[src/rtl/dmem_arbiter.sv]
`default_nettype none
// ============================================================================
// Module   : dmem_arbiter
// Purpose  : Shares the single-port data RAM between the CPU dmem port and a
//            burst requester. The CPU wins every contested cycle; a starvation
//            counter forces one burst slot after MAX_WAIT consecutive losses.
// Revision : 1.0 - initial release
// ============================================================================
module dmem_arbiter #(
  parameter int ADDR_W   = 12,
  parameter int DATA_W   = 32,
  parameter int LEN_W    = 4,
  parameter int MAX_WAIT = 8
) (
  input  logic              CLK,
  input  logic              CPU_RESETN,
  // CPU port
  input  logic              cpu_valid,
  input  logic              cpu_wen,
  input  logic [ADDR_W-1:0] cpu_addr,
  input  logic [DATA_W-1:0] cpu_wdata,
  output logic [DATA_W-1:0] cpu_rdata,
  output logic              cpu_stall,
  // burst requester port
  input  logic              dma_req,
  input  logic              dma_we,
  input  logic [ADDR_W-1:0] dma_addr,
  input  logic [LEN_W-1:0]  dma_len,
  input  logic [DATA_W-1:0] dma_wdata,
  output logic              dma_wready,
  output logic [DATA_W-1:0] dma_rdata,
  output logic              dma_rvalid,
  output logic              dma_busy,
  output logic              dma_done,
  // RAM port
  output logic              ram_wen,
  output logic [ADDR_W-1:0] ram_addr,
  output logic [DATA_W-1:0] ram_wdata,
  input  logic [DATA_W-1:0] ram_rdata
);

  // Wait counter is sized for the largest legal MAX_WAIT (255).
  localparam int          WAIT_W     = 8;
  localparam [WAIT_W-1:0] c_wait_max = WAIT_W'(MAX_WAIT);

  typedef enum logic [1:0] {
    S_IDLE  = 2'd0,
    S_BURST = 2'd1,
    S_DRAIN = 2'd2
  } state_t;

  state_t              state_q, state_d;
  logic                dir_q, dir_d;
  logic [ADDR_W-1:0]   ptr_q, ptr_d;
  logic [LEN_W-1:0]    rem_q, rem_d;
  logic [WAIT_W-1:0]   wait_q, wait_d;
  logic                rvalid_q, rvalid_d;
  logic                busy_q, busy_d;
  logic                done_q, done_d;
  logic                dma_slot;

  // Slot decision and RAM port mux: the burst only owns the RAM when the CPU
  // is idle or the CPU has starved the burst for MAX_WAIT cycles in a row.
  always_comb begin
    dma_slot   = (state_q == S_BURST) && (!cpu_valid || (wait_q == c_wait_max));
    cpu_stall  = cpu_valid && dma_slot;
    dma_wready = dma_slot && dir_q;
    if (dma_slot) begin
      ram_addr  = ptr_q;
      ram_wen   = dir_q;
      ram_wdata = dma_wdata;
    end else begin
      ram_addr  = cpu_addr;
      ram_wen   = cpu_valid && cpu_wen;
      ram_wdata = cpu_wdata;
    end
    cpu_rdata  = ram_rdata;
    dma_rdata  = ram_rdata;
    dma_rvalid = rvalid_q;
    dma_busy   = busy_q;
    dma_done   = done_q;
  end

  // Next-state logic for the burst sequencer, pointer, count and wait counter.
  always_comb begin
    state_d = state_q;
    dir_d   = dir_q;
    ptr_d   = ptr_q;
    rem_d   = rem_q;
    wait_d  = wait_q;
    case (state_q)
      S_IDLE: begin
        wait_d = '0;
        if (dma_req) begin
          state_d = S_BURST;
          dir_d   = dma_we;
          ptr_d   = dma_addr;
          rem_d   = dma_len;
        end
      end
      S_BURST: begin
        if (dma_slot) begin
          // Pointer wraps naturally at the top of the address space.
          ptr_d  = ptr_q + 1'b1;
          rem_d  = rem_q - 1'b1;
          wait_d = '0;
          if (rem_q == '0) begin
            state_d = S_DRAIN;
          end
        end else if (cpu_valid && (wait_q != c_wait_max)) begin
          wait_d = wait_q + 1'b1;
        end
      end
      S_DRAIN: begin
        // One cycle lets the last read word return alongside dma_done.
        state_d = S_IDLE;
      end
      default: begin
        state_d = S_IDLE;
      end
    endcase
    // Status outputs are registered so they are clean decodes of the new state.
    rvalid_d = dma_slot && !dir_q;
    busy_d   = (state_d != S_IDLE);
    done_d   = (state_d == S_DRAIN);
  end

  // State registers; reset abandons any burst in flight.
  always_ff @(posedge CLK or negedge CPU_RESETN) begin
    if (!CPU_RESETN) begin
      state_q  <= S_IDLE;
      dir_q    <= 1'b0;
      ptr_q    <= '0;
      rem_q    <= '0;
      wait_q   <= '0;
      rvalid_q <= 1'b0;
      busy_q   <= 1'b0;
      done_q   <= 1'b0;
    end else begin
      state_q  <= state_d;
      dir_q    <= dir_d;
      ptr_q    <= ptr_d;
      rem_q    <= rem_d;
      wait_q   <= wait_d;
      rvalid_q <= rvalid_d;
      busy_q   <= busy_d;
      done_q   <= done_d;
    end
  end

endmodule
`default_nettype wire

[config.mk]
export PLATFORM = asap7
export DESIGN_NAME = dmem_arbiter
export DESIGN_NICKNAME = d
export VERILOG_FILES = /design/src/rtl/dmem_arbiter.sv
export SDC_FILE = /design/constraint.sdc
export NUM_CORES = 1
export LEC_CHECK = 0
export BUFFER_PORTS_ARGS = -buffer_cell BUFx2_ASAP7_75t_R
export CORE_MARGIN = 0.75
export CORE_UTILIZATION = 30
export CORNER = WC
export DETAILED_ROUTE_END_ITERATION = 10
export GPL_TIMING_DRIVEN = 0
export PLACE_DENSITY = 0.66
export SYNTH_ARGS = -nofsm -noshare
export SYNTH_HDL_FRONTEND = slang
export SYNTH_SLANG_ARGS = --single-unit
[constraint.sdc]
# times in ps, capacitances in fF
create_clock -name CLK -period 440 [get_ports CLK]
set_clock_uncertainty 20 [all_clocks]
set_input_delay 22 -clock CLK [delete_from_list [all_inputs] [get_ports CLK]]
set_output_delay 22 -clock CLK [all_outputs]
set_load 1 [all_outputs]
[asap7_excerpts/config.mk]
# From asap7/config.mk (excerpt)
# A value set with ?= is a default, which the design's own settings replace.
export DONT_USE_CELLS          = *x1p*_ASAP7* *xp*_ASAP7*
export DONT_USE_CELLS          += SDF* ICG*
export IO_PLACER_H             ?= M4
export IO_PLACER_V             ?= M5
export PLACE_DENSITY ?= 0.60
export MIN_ROUTING_LAYER       ?= M2
export MIN_CLK_ROUTING_LAYER   ?= M4
export MAX_ROUTING_LAYER       ?= M7
[asap7_excerpts/tech.lef]
# From asap7/lef/asap7_tech_1x_201209.lef (excerpt)
LAYER M1
  TYPE ROUTING ;
  DIRECTION VERTICAL ;
  PITCH 0.036 ;
  WIDTH 0.018 ;
END M1
LAYER M2
  TYPE ROUTING ;
  DIRECTION HORIZONTAL ;
  WIDTH 0.018 ;
  PITCH 0.045 0.036 ;
END M2
LAYER M3
  TYPE ROUTING ;
  DIRECTION VERTICAL ;
  PITCH 0.036 ;
  WIDTH 0.018 ;
END M3
LAYER M4
  TYPE ROUTING ;
  DIRECTION HORIZONTAL ;
  PITCH 0.048 ;
  WIDTH 0.024 ;
END M4
LAYER M5
  TYPE ROUTING ;
  DIRECTION VERTICAL ;
  PITCH 0.048 ;
  WIDTH 0.024 ;
END M5
LAYER M6
  TYPE ROUTING ;
  DIRECTION HORIZONTAL ;
  PITCH 0.064 ;
  WIDTH 0.032 ;
END M6
LAYER M7
  TYPE ROUTING ;
  DIRECTION VERTICAL ;
  PITCH 0.064 ;
  WIDTH 0.032 ;
  TYPE ROUTING ;
  DIRECTION VERTICAL ;
END M7
# From asap7/lef/asap7sc7p5t_28_R_1x_220121a.lef (excerpt)
SITE asap7sc7p5t
  CLASS CORE ;
  SIZE 0.054 BY 0.270 ;
END asap7sc7p5t
[asap7_excerpts/setRC.tcl]
# From asap7/setRC.tcl (excerpt)
# Resistance in kohm and capacitance in fF, per um of wire. Final timing uses extracted values instead.
set_layer_rc -layer M2 -resistance 4.62311E-02 -capacitance 1.84542E-01
set_layer_rc -layer M3 -resistance 3.63251E-02 -capacitance 1.53955E-01
set_layer_rc -layer M4 -resistance 2.03083E-02 -capacitance 1.89434E-01
set_layer_rc -layer M5 -resistance 1.93005E-02 -capacitance 1.71593E-01
set_layer_rc -layer M6 -resistance 1.18619E-02 -capacitance 1.76146E-01
set_layer_rc -layer M7 -resistance 1.25311E-02 -capacitance 1.47030E-01
set_wire_rc -signal -resistance 3.23151E-02 -capacitance 1.73323E-01
set_wire_rc -clock -resistance 5.13971E-02 -capacitance 1.44549E-01
[asap7_excerpts/cells.lib]
/* Excerpt of the cell library that the flow read, with its values unchanged. Cells: for some kinds
   of gate, the type with the most instances after synthesis. It also covers part of the worst setup
   path after synthesis. Delay tables are given for some arcs of that path. Where several tables fit
   an arc's edges, the slowest sets its delay; tables that set no delay on this path are left out.
   All files have the units and conditions of the first. Other cells, attributes and tables are
   omitted. */
/* asap7/lib/NLDM/asap7sc7p5t_AO_RVT_SS_nldm_211120.lib.gz */
library (asap7sc7p5t_AO_RVT_SS_nldm_211120) {
  delay_model : table_lookup;
  capacitive_load_unit (1,ff);
  leakage_power_unit : "1pW";
  time_unit : "1ps";
  voltage_unit : "1V";
  input_threshold_pct_fall : 50;
  input_threshold_pct_rise : 50;
  nom_temperature : 100;
  nom_voltage : 0.63;
  output_threshold_pct_fall : 50;
  output_threshold_pct_rise : 50;
  slew_lower_threshold_pct_fall : 10;
  slew_lower_threshold_pct_rise : 10;
  slew_upper_threshold_pct_fall : 90;
  slew_upper_threshold_pct_rise : 90;
  operating_conditions (PVT_0P63V_100C) {
    process : 1;
    temperature : 100;
    voltage : 0.63;
  }
  lu_table_template (delay_template_7x7_x1) {
    variable_1 : input_net_transition;
    variable_2 : total_output_net_capacitance;
  }
  cell (AO21x1_ASAP7_75t_R) {
    area : 0.08748;
    leakage_power () {
      value : 1595.57;
    }
    pin (Y) {
      direction : output;
      function : "(A1 * A2) + (B)";
      max_capacitance : 46.08;
      timing () {
        related_pin : "B";
        timing_sense : positive_unate;
        timing_type : combinational;
        when : "(!A1 * A2)";
        cell_fall (delay_template_7x7_x1) {
          index_1 ("5, 10, 20, 40, 80, 160, 320");
          index_2 ("0.72, 1.44, 2.88, 5.76, 11.52, 23.04, 46.08");
          values ( \
            "31.2939, 35.9284, 43.8623, 58.3496, 86.4216, 142.189, 253.517", \
            "32.5565, 37.1781, 45.1118, 59.6041, 87.6796, 143.442, 254.774", \
            "34.9007, 39.5338, 47.4676, 61.9615, 90.0488, 145.816, 257.153", \
            "39.6074, 44.2429, 52.202, 66.7101, 94.7986, 150.574, 261.908", \
            "46.4002, 51.3717, 59.6695, 74.382, 102.516, 158.295, 269.628", \
            "56.1711, 61.4026, 69.9784, 84.9869, 113.421, 169.265, 280.581", \
            "69.7435, 75.4813, 84.6152, 100.108, 128.731, 184.926, 296.471" \
          );
        }
      }
    }
    pin (A1) {
      direction : input;
      capacitance : 0.514506;
    }
    pin (A2) {
      direction : input;
      capacitance : 0.528252;
    }
    pin (B) {
      direction : input;
      capacitance : 0.529141;
    }
  }
}
/* asap7/lib/NLDM/asap7sc7p5t_INVBUF_RVT_SS_nldm_220122.lib.gz */
library (asap7sc7p5t_INVBUF_RVT_SS_nldm_211120) {
  cell (BUFx2_ASAP7_75t_R) {
    area : 0.0729;
    leakage_power () {
      value : 1885.9;
    }
    pin (Y) {
      direction : output;
      function : "A";
      max_capacitance : 92.16;
    }
    pin (A) {
      direction : input;
      capacitance : 0.5065;
    }
  }
  cell (INVx1_ASAP7_75t_R) {
    area : 0.04374;
    leakage_power () {
      value : 707.158;
    }
    pin (Y) {
      direction : output;
      function : "!A";
      max_capacitance : 46.08;
    }
    pin (A) {
      direction : input;
      capacitance : 0.578766;
    }
  }
}
/* asap7/lib/NLDM/asap7sc7p5t_OA_RVT_SS_nldm_211120.lib.gz */
library (asap7sc7p5t_OA_RVT_SS_nldm_211120) {
  lu_table_template (delay_template_7x7_x1) {
    variable_1 : input_net_transition;
    variable_2 : total_output_net_capacitance;
  }
  cell (OAI21x1_ASAP7_75t_R) {
    area : 0.11664;
    pin (Y) {
      direction : output;
      function : "(!A1 * !A2) + (!B)";
      max_capacitance : 46.08;
      timing () {
        related_pin : "A1";
        timing_sense : negative_unate;
        timing_type : combinational;
        cell_fall (delay_template_7x7_x1) {
          index_1 ("5, 10, 20, 40, 80, 160, 320");
          index_2 ("0.72, 1.44, 2.88, 5.76, 11.52, 23.04, 46.08");
          values ( \
            "10.7625, 14.0003, 20.3536, 32.9316, 58.0303, 108.173, 208.434", \
            "12.0554, 15.3365, 21.7456, 34.3535, 59.4565, 109.616, 209.887", \
            "14.4147, 17.9204, 24.3574, 37.0268, 62.2047, 112.372, 212.595", \
            "17.9391, 22.0894, 29.4123, 42.3568, 67.5714, 117.476, 217.801", \
            "23.0167, 28.4098, 37.3755, 52.2025, 78.2571, 128.292, 228.581", \
            "29.6326, 37.0388, 48.958, 67.7813, 97.8503, 150.134, 250.372", \
            "37.9143, 48.3251, 64.6455, 89.9423, 128.052, 189.172, 294.402" \
          );
        }
      }
    }
    pin (A1) {
      direction : input;
      capacitance : 1.02824;
    }
    pin (A2) {
      direction : input;
      capacitance : 0.874367;
    }
    pin (B) {
      direction : input;
      capacitance : 1.16756;
    }
  }
}
/* asap7/lib/NLDM/asap7sc7p5t_SEQ_RVT_SS_nldm_220123.lib */
library (asap7sc7p5t_SEQ_RVT_SS_nldm_220123) {
  lu_table_template (delay_template_7x7) {
    variable_1 : input_net_transition;
    variable_2 : total_output_net_capacitance;
  }
  cell (DFFASRHQNx1_ASAP7_75t_R) {
    area : 0.37908;
    leakage_power () {
      value : 4004.39;
    }
    pin (QN) {
      direction : output;
      function : "IQN";
      max_capacitance : 46.08;
      timing () {
        related_pin : "CLK";
        timing_sense : non_unate;
        timing_type : rising_edge;
        cell_rise (delay_template_7x7) {
          index_1 ("5, 10, 20, 40, 80, 160, 320");
          index_2 ("0.72, 1.44, 2.88, 5.76, 11.52, 23.04, 46.08");
          values ( \
            "75.4111, 83.5419, 97.0244, 119.339, 158.132, 232.379, 380.235", \
            "77.2531, 85.3986, 98.8772, 121.191, 159.987, 234.236, 382.081", \
            "80.9714, 89.1247, 102.605, 124.919, 163.711, 237.961, 385.814", \
            "87.9139, 96.0466, 109.524, 131.846, 170.7, 245.036, 392.446", \
            "98.813, 106.946, 120.426, 142.748, 181.592, 255.913, 403.476", \
            "114.235, 122.371, 135.837, 158.144, 196.988, 271.286, 418.959", \
            "135.732, 143.872, 157.338, 179.663, 218.5, 292.651, 440.443" \
          );
        }
      }
    }
    pin (CLK) {
      direction : input;
      capacitance : 0.433982;
    }
    pin (D) {
      direction : input;
      capacitance : 0.527811;
    }
    pin (RESETN) {
      direction : input;
      capacitance : 0.704025;
    }
    pin (SETN) {
      direction : input;
      capacitance : 1.02641;
    }
    ff (IQN,IQNN) {
      clear : "!SETN";
      clocked_on : "CLK";
      next_state : "!D";
      preset : "!RESETN";
    }
  }
}
/* asap7/lib/NLDM/asap7sc7p5t_SIMPLE_RVT_SS_nldm_211120.lib.gz */
library (asap7sc7p5t_SIMPLE_RVT_SS_nldm_211120) {
  cell (AND2x2_ASAP7_75t_R) {
    area : 0.08748;
    leakage_power () {
      value : 2258.46;
    }
    pin (Y) {
      direction : output;
      function : "(A * B)";
      max_capacitance : 92.16;
    }
    pin (A) {
      direction : input;
      capacitance : 0.447496;
    }
    pin (B) {
      direction : input;
      capacitance : 0.490388;
    }
  }
}
# After elaboration in Yosys (flattened, before gate mapping)
# Index checks and enable logic that the tools add are counted.
# word_totals
word_cells	50
out_inout_bits	114
reg_bits	30
input_bits	130
# op_classes
addsub	3
reduce_logical	16
muxes	16
eq_ne	7
# op_table
operator	n
$mux W12	3
$mux W32	1
$pmux W12 S2	1
$mux W8	2
$pmux W8 S2	1
$add A12 B1 Y12 const B	1
$add A8 B1 Y8 const B	1
$eq A8 B4 Y1 const B	1
$mux W4	2
$ne A8 B4 Y1 const B	1
$pmux W4 S2	1
$logic_and A1 B1 Y1	6
$mux W2	3
$logic_not A4 Y1	1
$ne A2 B2 Y1 const B	2
$pmux W2 S2	1
$reduce_and A2 Y1	2
$reduce_bool A2 Y1	2
$sub A4 B1 Y4 const B	1
$ne A3 B2 Y1 const B	1
$reduce_and A3 Y1	1
$eq A2 B1 Y1 const B	1
$eq A2 B2 Y1 const B	1
$logic_not A1 Y1	2
other kinds (3)	3

# Logic depth before layout (Yosys ltp)
# depth
ltp_word	6
mapped_depth	8
mapped_depth_nobuf	5

# Worst setup path after synthesis
# OpenSTA, ideal clock, no wires.
# synth_path
kind	flip-flop to flip-flop
start	reg wait_q[0]
end	reg ptr_q[4]
period_less_slack_ps	444.6
t_arrival_ps	386.0
stages_incl_launch_ff	7
setup_ps	38.7
path_slack_ps	-4.6
required_ps	381.3
path_cell_list	DFFASRHQNx1 AND4x1 AND5x2 OAI21x1 BUFx3 AO21x1 AOI22x1
# synth_via
elab_chain_cells	5
# synth_rtl
item	line_no	text
start, declared	56	logic [WAIT_W-1:0] wait_q, wait_d;
start signal, assigned	144	wait_q <= wait_d;
$eq A8 B4 Y1	65	dma_slot = (state_q == S_BURST) && (!cpu_valid || (wait_q == c_wait_max));
$logic_or A1 B1 Y1	65	
$logic_and A1 B1 Y1	65	
$ne A2 B2 Y1 (no line)	n/a	
$reduce_and A3 Y1 (no line)	n/a	
end signal, assigned	142	ptr_q <= ptr_d;
end, declared	54	logic [ADDR_W-1:0] ptr_q, ptr_d;
# No other way between the ends.
# A chain may end at the register's enable or synchronous reset.

# Final worst setup path
# layout_path
start	reg wait_q[4]
end	out ram_addr[6]
# layout_via
elab_chain_cells	4
# layout_rtl
item	line_no	text
$eq A8 B4 Y1	65	
$logic_or A1 B1 Y1	65	
$logic_and A1 B1 Y1	65	
$mux W12	68	if (dma_slot) begin
end, declared	37	output logic [ADDR_W-1:0] ram_addr,
# No other way between the ends.

# The excerpt's cells in the synthesized netlist
# synth_cells_by_type
cell	n	area_um2
BUFx2	75	5.468
AO21x1	68	5.949
AND2x2	39	3.412
DFFASRHQNx1	29	10.993
INVx1	25	1.094
OAI21x1	13	1.516
types not in the excerpt (24)	99	10.468
all cells	348	38.899

# Worst setup path after synthesis, arc by arc
# OpenSTA, ideal clock, no wires.
# synth_path_start
kind	flip-flop to flip-flop
launch_clk_at_ps	0.0
# synth_path_arcs
cell	arc	edge_in_out	in_slew_ps	output_load_fF	arc_delay_ps
DFFASRHQNx1	CLK->QN	rise->rise	0.0	4.18	105.2
AND4x1	A->Y	rise->rise	79.6	0.87	59.4
AND5x2	E->Y	rise->rise	26.6	4.57	74.4
OAI21x1	A1->Y	rise->fall	47.9	3.71	34.8
BUFx3	A->Y	fall->fall	44.6	8.14	51.5
AO21x1	B->Y	fall->fall	34.5	1.12	40.9
AOI22x1	A2->Y	fall->rise	20.1	0.53	19.8
# synth_capture
t_arrival_ps	386.0
required_ps	381.3
path_slack_ps	-4.6

==> flow_summary.json <==
{
  "crit_fanout": 8,
  "numClockSinks": 29,
  "syn_area_per_cell_um2": 0.112,
  "relSlewSlack": 0.369,
  "synth_comb_area_leader": "compound AO/OA/AOI/OAI gates",
  "dpl.hpwl_um": 981,
  "max_stage_delay_ps": 93,
  "multi_input_area_um2": 21.3,
  "fin_tns_setup_ps": -3145,
  "internal-power_mw": 0.298,
  "cpMaxStageDelayCell": "DFFASRHQNx1",
  "grt.overflow.total": 0,
  "hp-class": "input pin to async pin",
  "r2r_cells": 7,
  "fin_ws_ps": -74.1,
  "diodes": 0,
  "drc_errors": 0,
  "critPathArrivalTime_ps": 472,
  "synth_fa_ha_area_frac": 0,
  "fin_hold_ws_ps": 2.11,
  "viasPerCell": 5.97,
  "syn_area_um2": 38.9,
  "core_area_um2": 126,
  "drive_gt1_frac": 0.656,
  "worst_pin_slew_ps": 202,
  "ff_latch_area_um2": 11.0,
  "cap_violations": 0,
  "violations": "setup timing",
  "grt_first_pass_wirelength_mm": 1.85,
  "yosysSeqAreaShare": 0.283,
  "die_x_um": 12.9,
  "post-route-period-util": 1.17,
  "power_density_mw_per_mm2": 7320,
  "finalHoldViolations": 0,
  "synthToLayoutAreaGrowth_pct": 67.1,
  "vias": 4323,
  "numCtsBuffers": 5,
  "gp_congestion": 0.595,
  "clkPwrFrac": 0.113,
  "initial_core_util": 0.310,
  "ys.flop_type": "DFFASRHQNx1",
  "swShare": 0.371,
  "r2r-end": "rem_q[0]",
  "leakagePower_nw": 767,
  "synth-compound-area-share": 0.291,
  "yosys.area_share.simple": 0.229,
  "ir_worst_vdd_mv": 2.28,
  "fin_nets": 771,
  "final.min_clock_period_ps": 514,
  "criticalPathCategory": "register to output pin",
  "die_area_um2": 166,
  "status": "finished with violations",
  "die_h_um": 12.9,
  "p_sw_mw": 0.176,
  "synth_seq_cells": 29,
  "fmax_mhz": 1950,
  "clk_pin_slew_ps": 30,
  "ys_warn_count": 1,
  "path_cells": "AND4x1, AND5x2, OA21x2, BUFx6f, AND2x4, AO21x1, BUFx3",
  "synthCells": 348,
  "ys_types": 30,
  "ant_nets": 0,
  "grt.total_usage": 0.0847,
  "cts_tree": "done",
  "reg2reg_slack_ps": -14,
  "wl_mm": 1.19,
  "cts-root-buf": "BUFx4",
  "synthArstFlopShare": 1.00,
  "wl_per_cell_um": 1.65,
  "clk_latency_ps": 78,
  "setup_viol_count_final": 56,
  "slew_viol_final": 0,
  "grt_pass1_vias": 4189,
  "rows": 41,
  "portBuffers": 211,
  "ios": 244,
  "p_seq_frac": 0.226,
  "crit_required_ps": 398,
  "grt_setup_unrepaired": "yes",
  "cts_max_level": 2,
  "drtIter0Drc": 77,
  "comb_power_share": 0.661,
  "end_kind": "output pin",
  "grt_max_degree": 30,
  "place_ws_ps": -59.2,
  "cp-start-kind": "register",
  "synthXorXnorAreaFrac": 0,
  "final.fill_count": 691,
  "r2r_start": "wait_q[4]",
  "first_pass_iters": 4,
  "clockBufferDepth": 2
}
power groups by stage:
stage | combinational, mW | clock [mW] | sequential (mW)
2_1_floorplan | 0.191 | 0 | 0.109
3_3_place_gp | 0.259 | 0 | 0.113
3_5_place_dp | 0.261 | 0 | 0.113
4_1_cts | 0.305 | 0.0541 | 0.108
5_1_grt | 0.331 | 0.0562 | 0.109
6_report | 0.314 | 0.0535 | 0.108
critical path, delay by kind of cell, from the launching register on:
family / cells / cell delay [ps]
AND/OR/NAND/NOR: 3 / 147
flip-flops: 1 / 93
AO/OA/AOI/OAI: 2 / 81
buffers and inverters: 2 / 70
cell usage in the layout, fill, tap and decap left out, types with 6 or more instances in the layout:
cell,instances
BUFx6f,16
AND2x2,30
OAI21x1,13
DFFASRHQNx1,29
AND2x4,9
TIEHIx1,29
NAND2x2,6
AO21x1,68
OA21x2,10
BUFx3,46
NOR2x1,7
AND3x1,12
INVx1,23
OR3x1,8
BUFx2,283
registers in the layout, indices dropped and copies added, names as in the netlist:
name,cells
dma_done,1
state_q,1
ptr_q,12
rem_q,4
dma_rvalid,1
dma_busy,1
wait_q,8
dir_q,1
what timing repair did:
action	4_1_cts	5_1_grt
endpoints found under the hold margin	44	0
cloned	2	0
setup endpoints to repair	72	71
setup buffers	14	10
gates resized for setup	83	10
hold buffers	23	0
pin swaps	9	7
metal layers:
metal,track usage,wire (um),vias up
M7,0,0,-
M6,0,0,0
M5,0.0356,91,0
M4,0.0372,167,131
M3,0.169,537,398
M2,0.174,397,2128
M1,-,-,1666
cell usage after synthesis, types with 4 or more instances:
library cell  instances  share of area
INVx1                25          0.028
BUFx2                75           0.14
DFFASRHQNx1          29           0.28
BUFx3                 9          0.020
AOI22x1               4          0.015
AND2x2               39          0.088
NOR2x1                8          0.018
AO22x1                5          0.017
OR3x1                 8          0.018
AND4x1                4          0.010
OAI21x1              13          0.039
OR2x2                 5          0.011
AND3x1               12          0.027
AO21x1               68           0.15
NAND2x1              10          0.022
OA21x2               10          0.026
cell type report:
type | instances | area share
buffer | 86 | 0.112
clock buffer | 8 | 0.0153
inverter | 25 | 0.0173
multi-input combinational | 207 | 0.328
sequential | 29 | 0.169
tap | 82 | 0.0368
tie | 29 | 0.0195
timing repair buffer | 258 | 0.302
metrics by stage:
stage / utilization / area, um^2 / power [mW] / cells
3_3_place_gp: 0.462 / 58.0 / 0.372 / 669
4_1_cts: 0.510 / 64.1 / 0.467 / 716
6_report: 0.518 / 65.0 / 0.476 / 724
5_1_grt: 0.518 / 65.0 / 0.496 / 724
3_5_place_dp: 0.462 / 58.0 / 0.374 / 669
2_1_floorplan: - / 40.2 / 0.301 / 376
worst max path at each step:
stage,start,cells after the start,end,slack (ps)
2_1_floorplan,wait_q[0],6,ptr_q[0],1
3_3_place_gp,wait_q[0],7,ram_wen,-58
3_5_place_dp,wait_q[0],7,ram_wen,-59
4_1_cts,wait_q[2],7,ram_wen,-79
5_1_grt,wait_q[2],7,ram_wen,-91
6_report,wait_q[4],7,ram_addr[6],-74
kinds of logic (layout without fill, tap and decap cells):
kind of cell,count (synthesis),count (layout)
flops,29,29
buf+inv,111,377
simple gates,95,95
other cells,1,29
compound gates,112,112
Note: power is estimated with default switching activity, not from simulation.
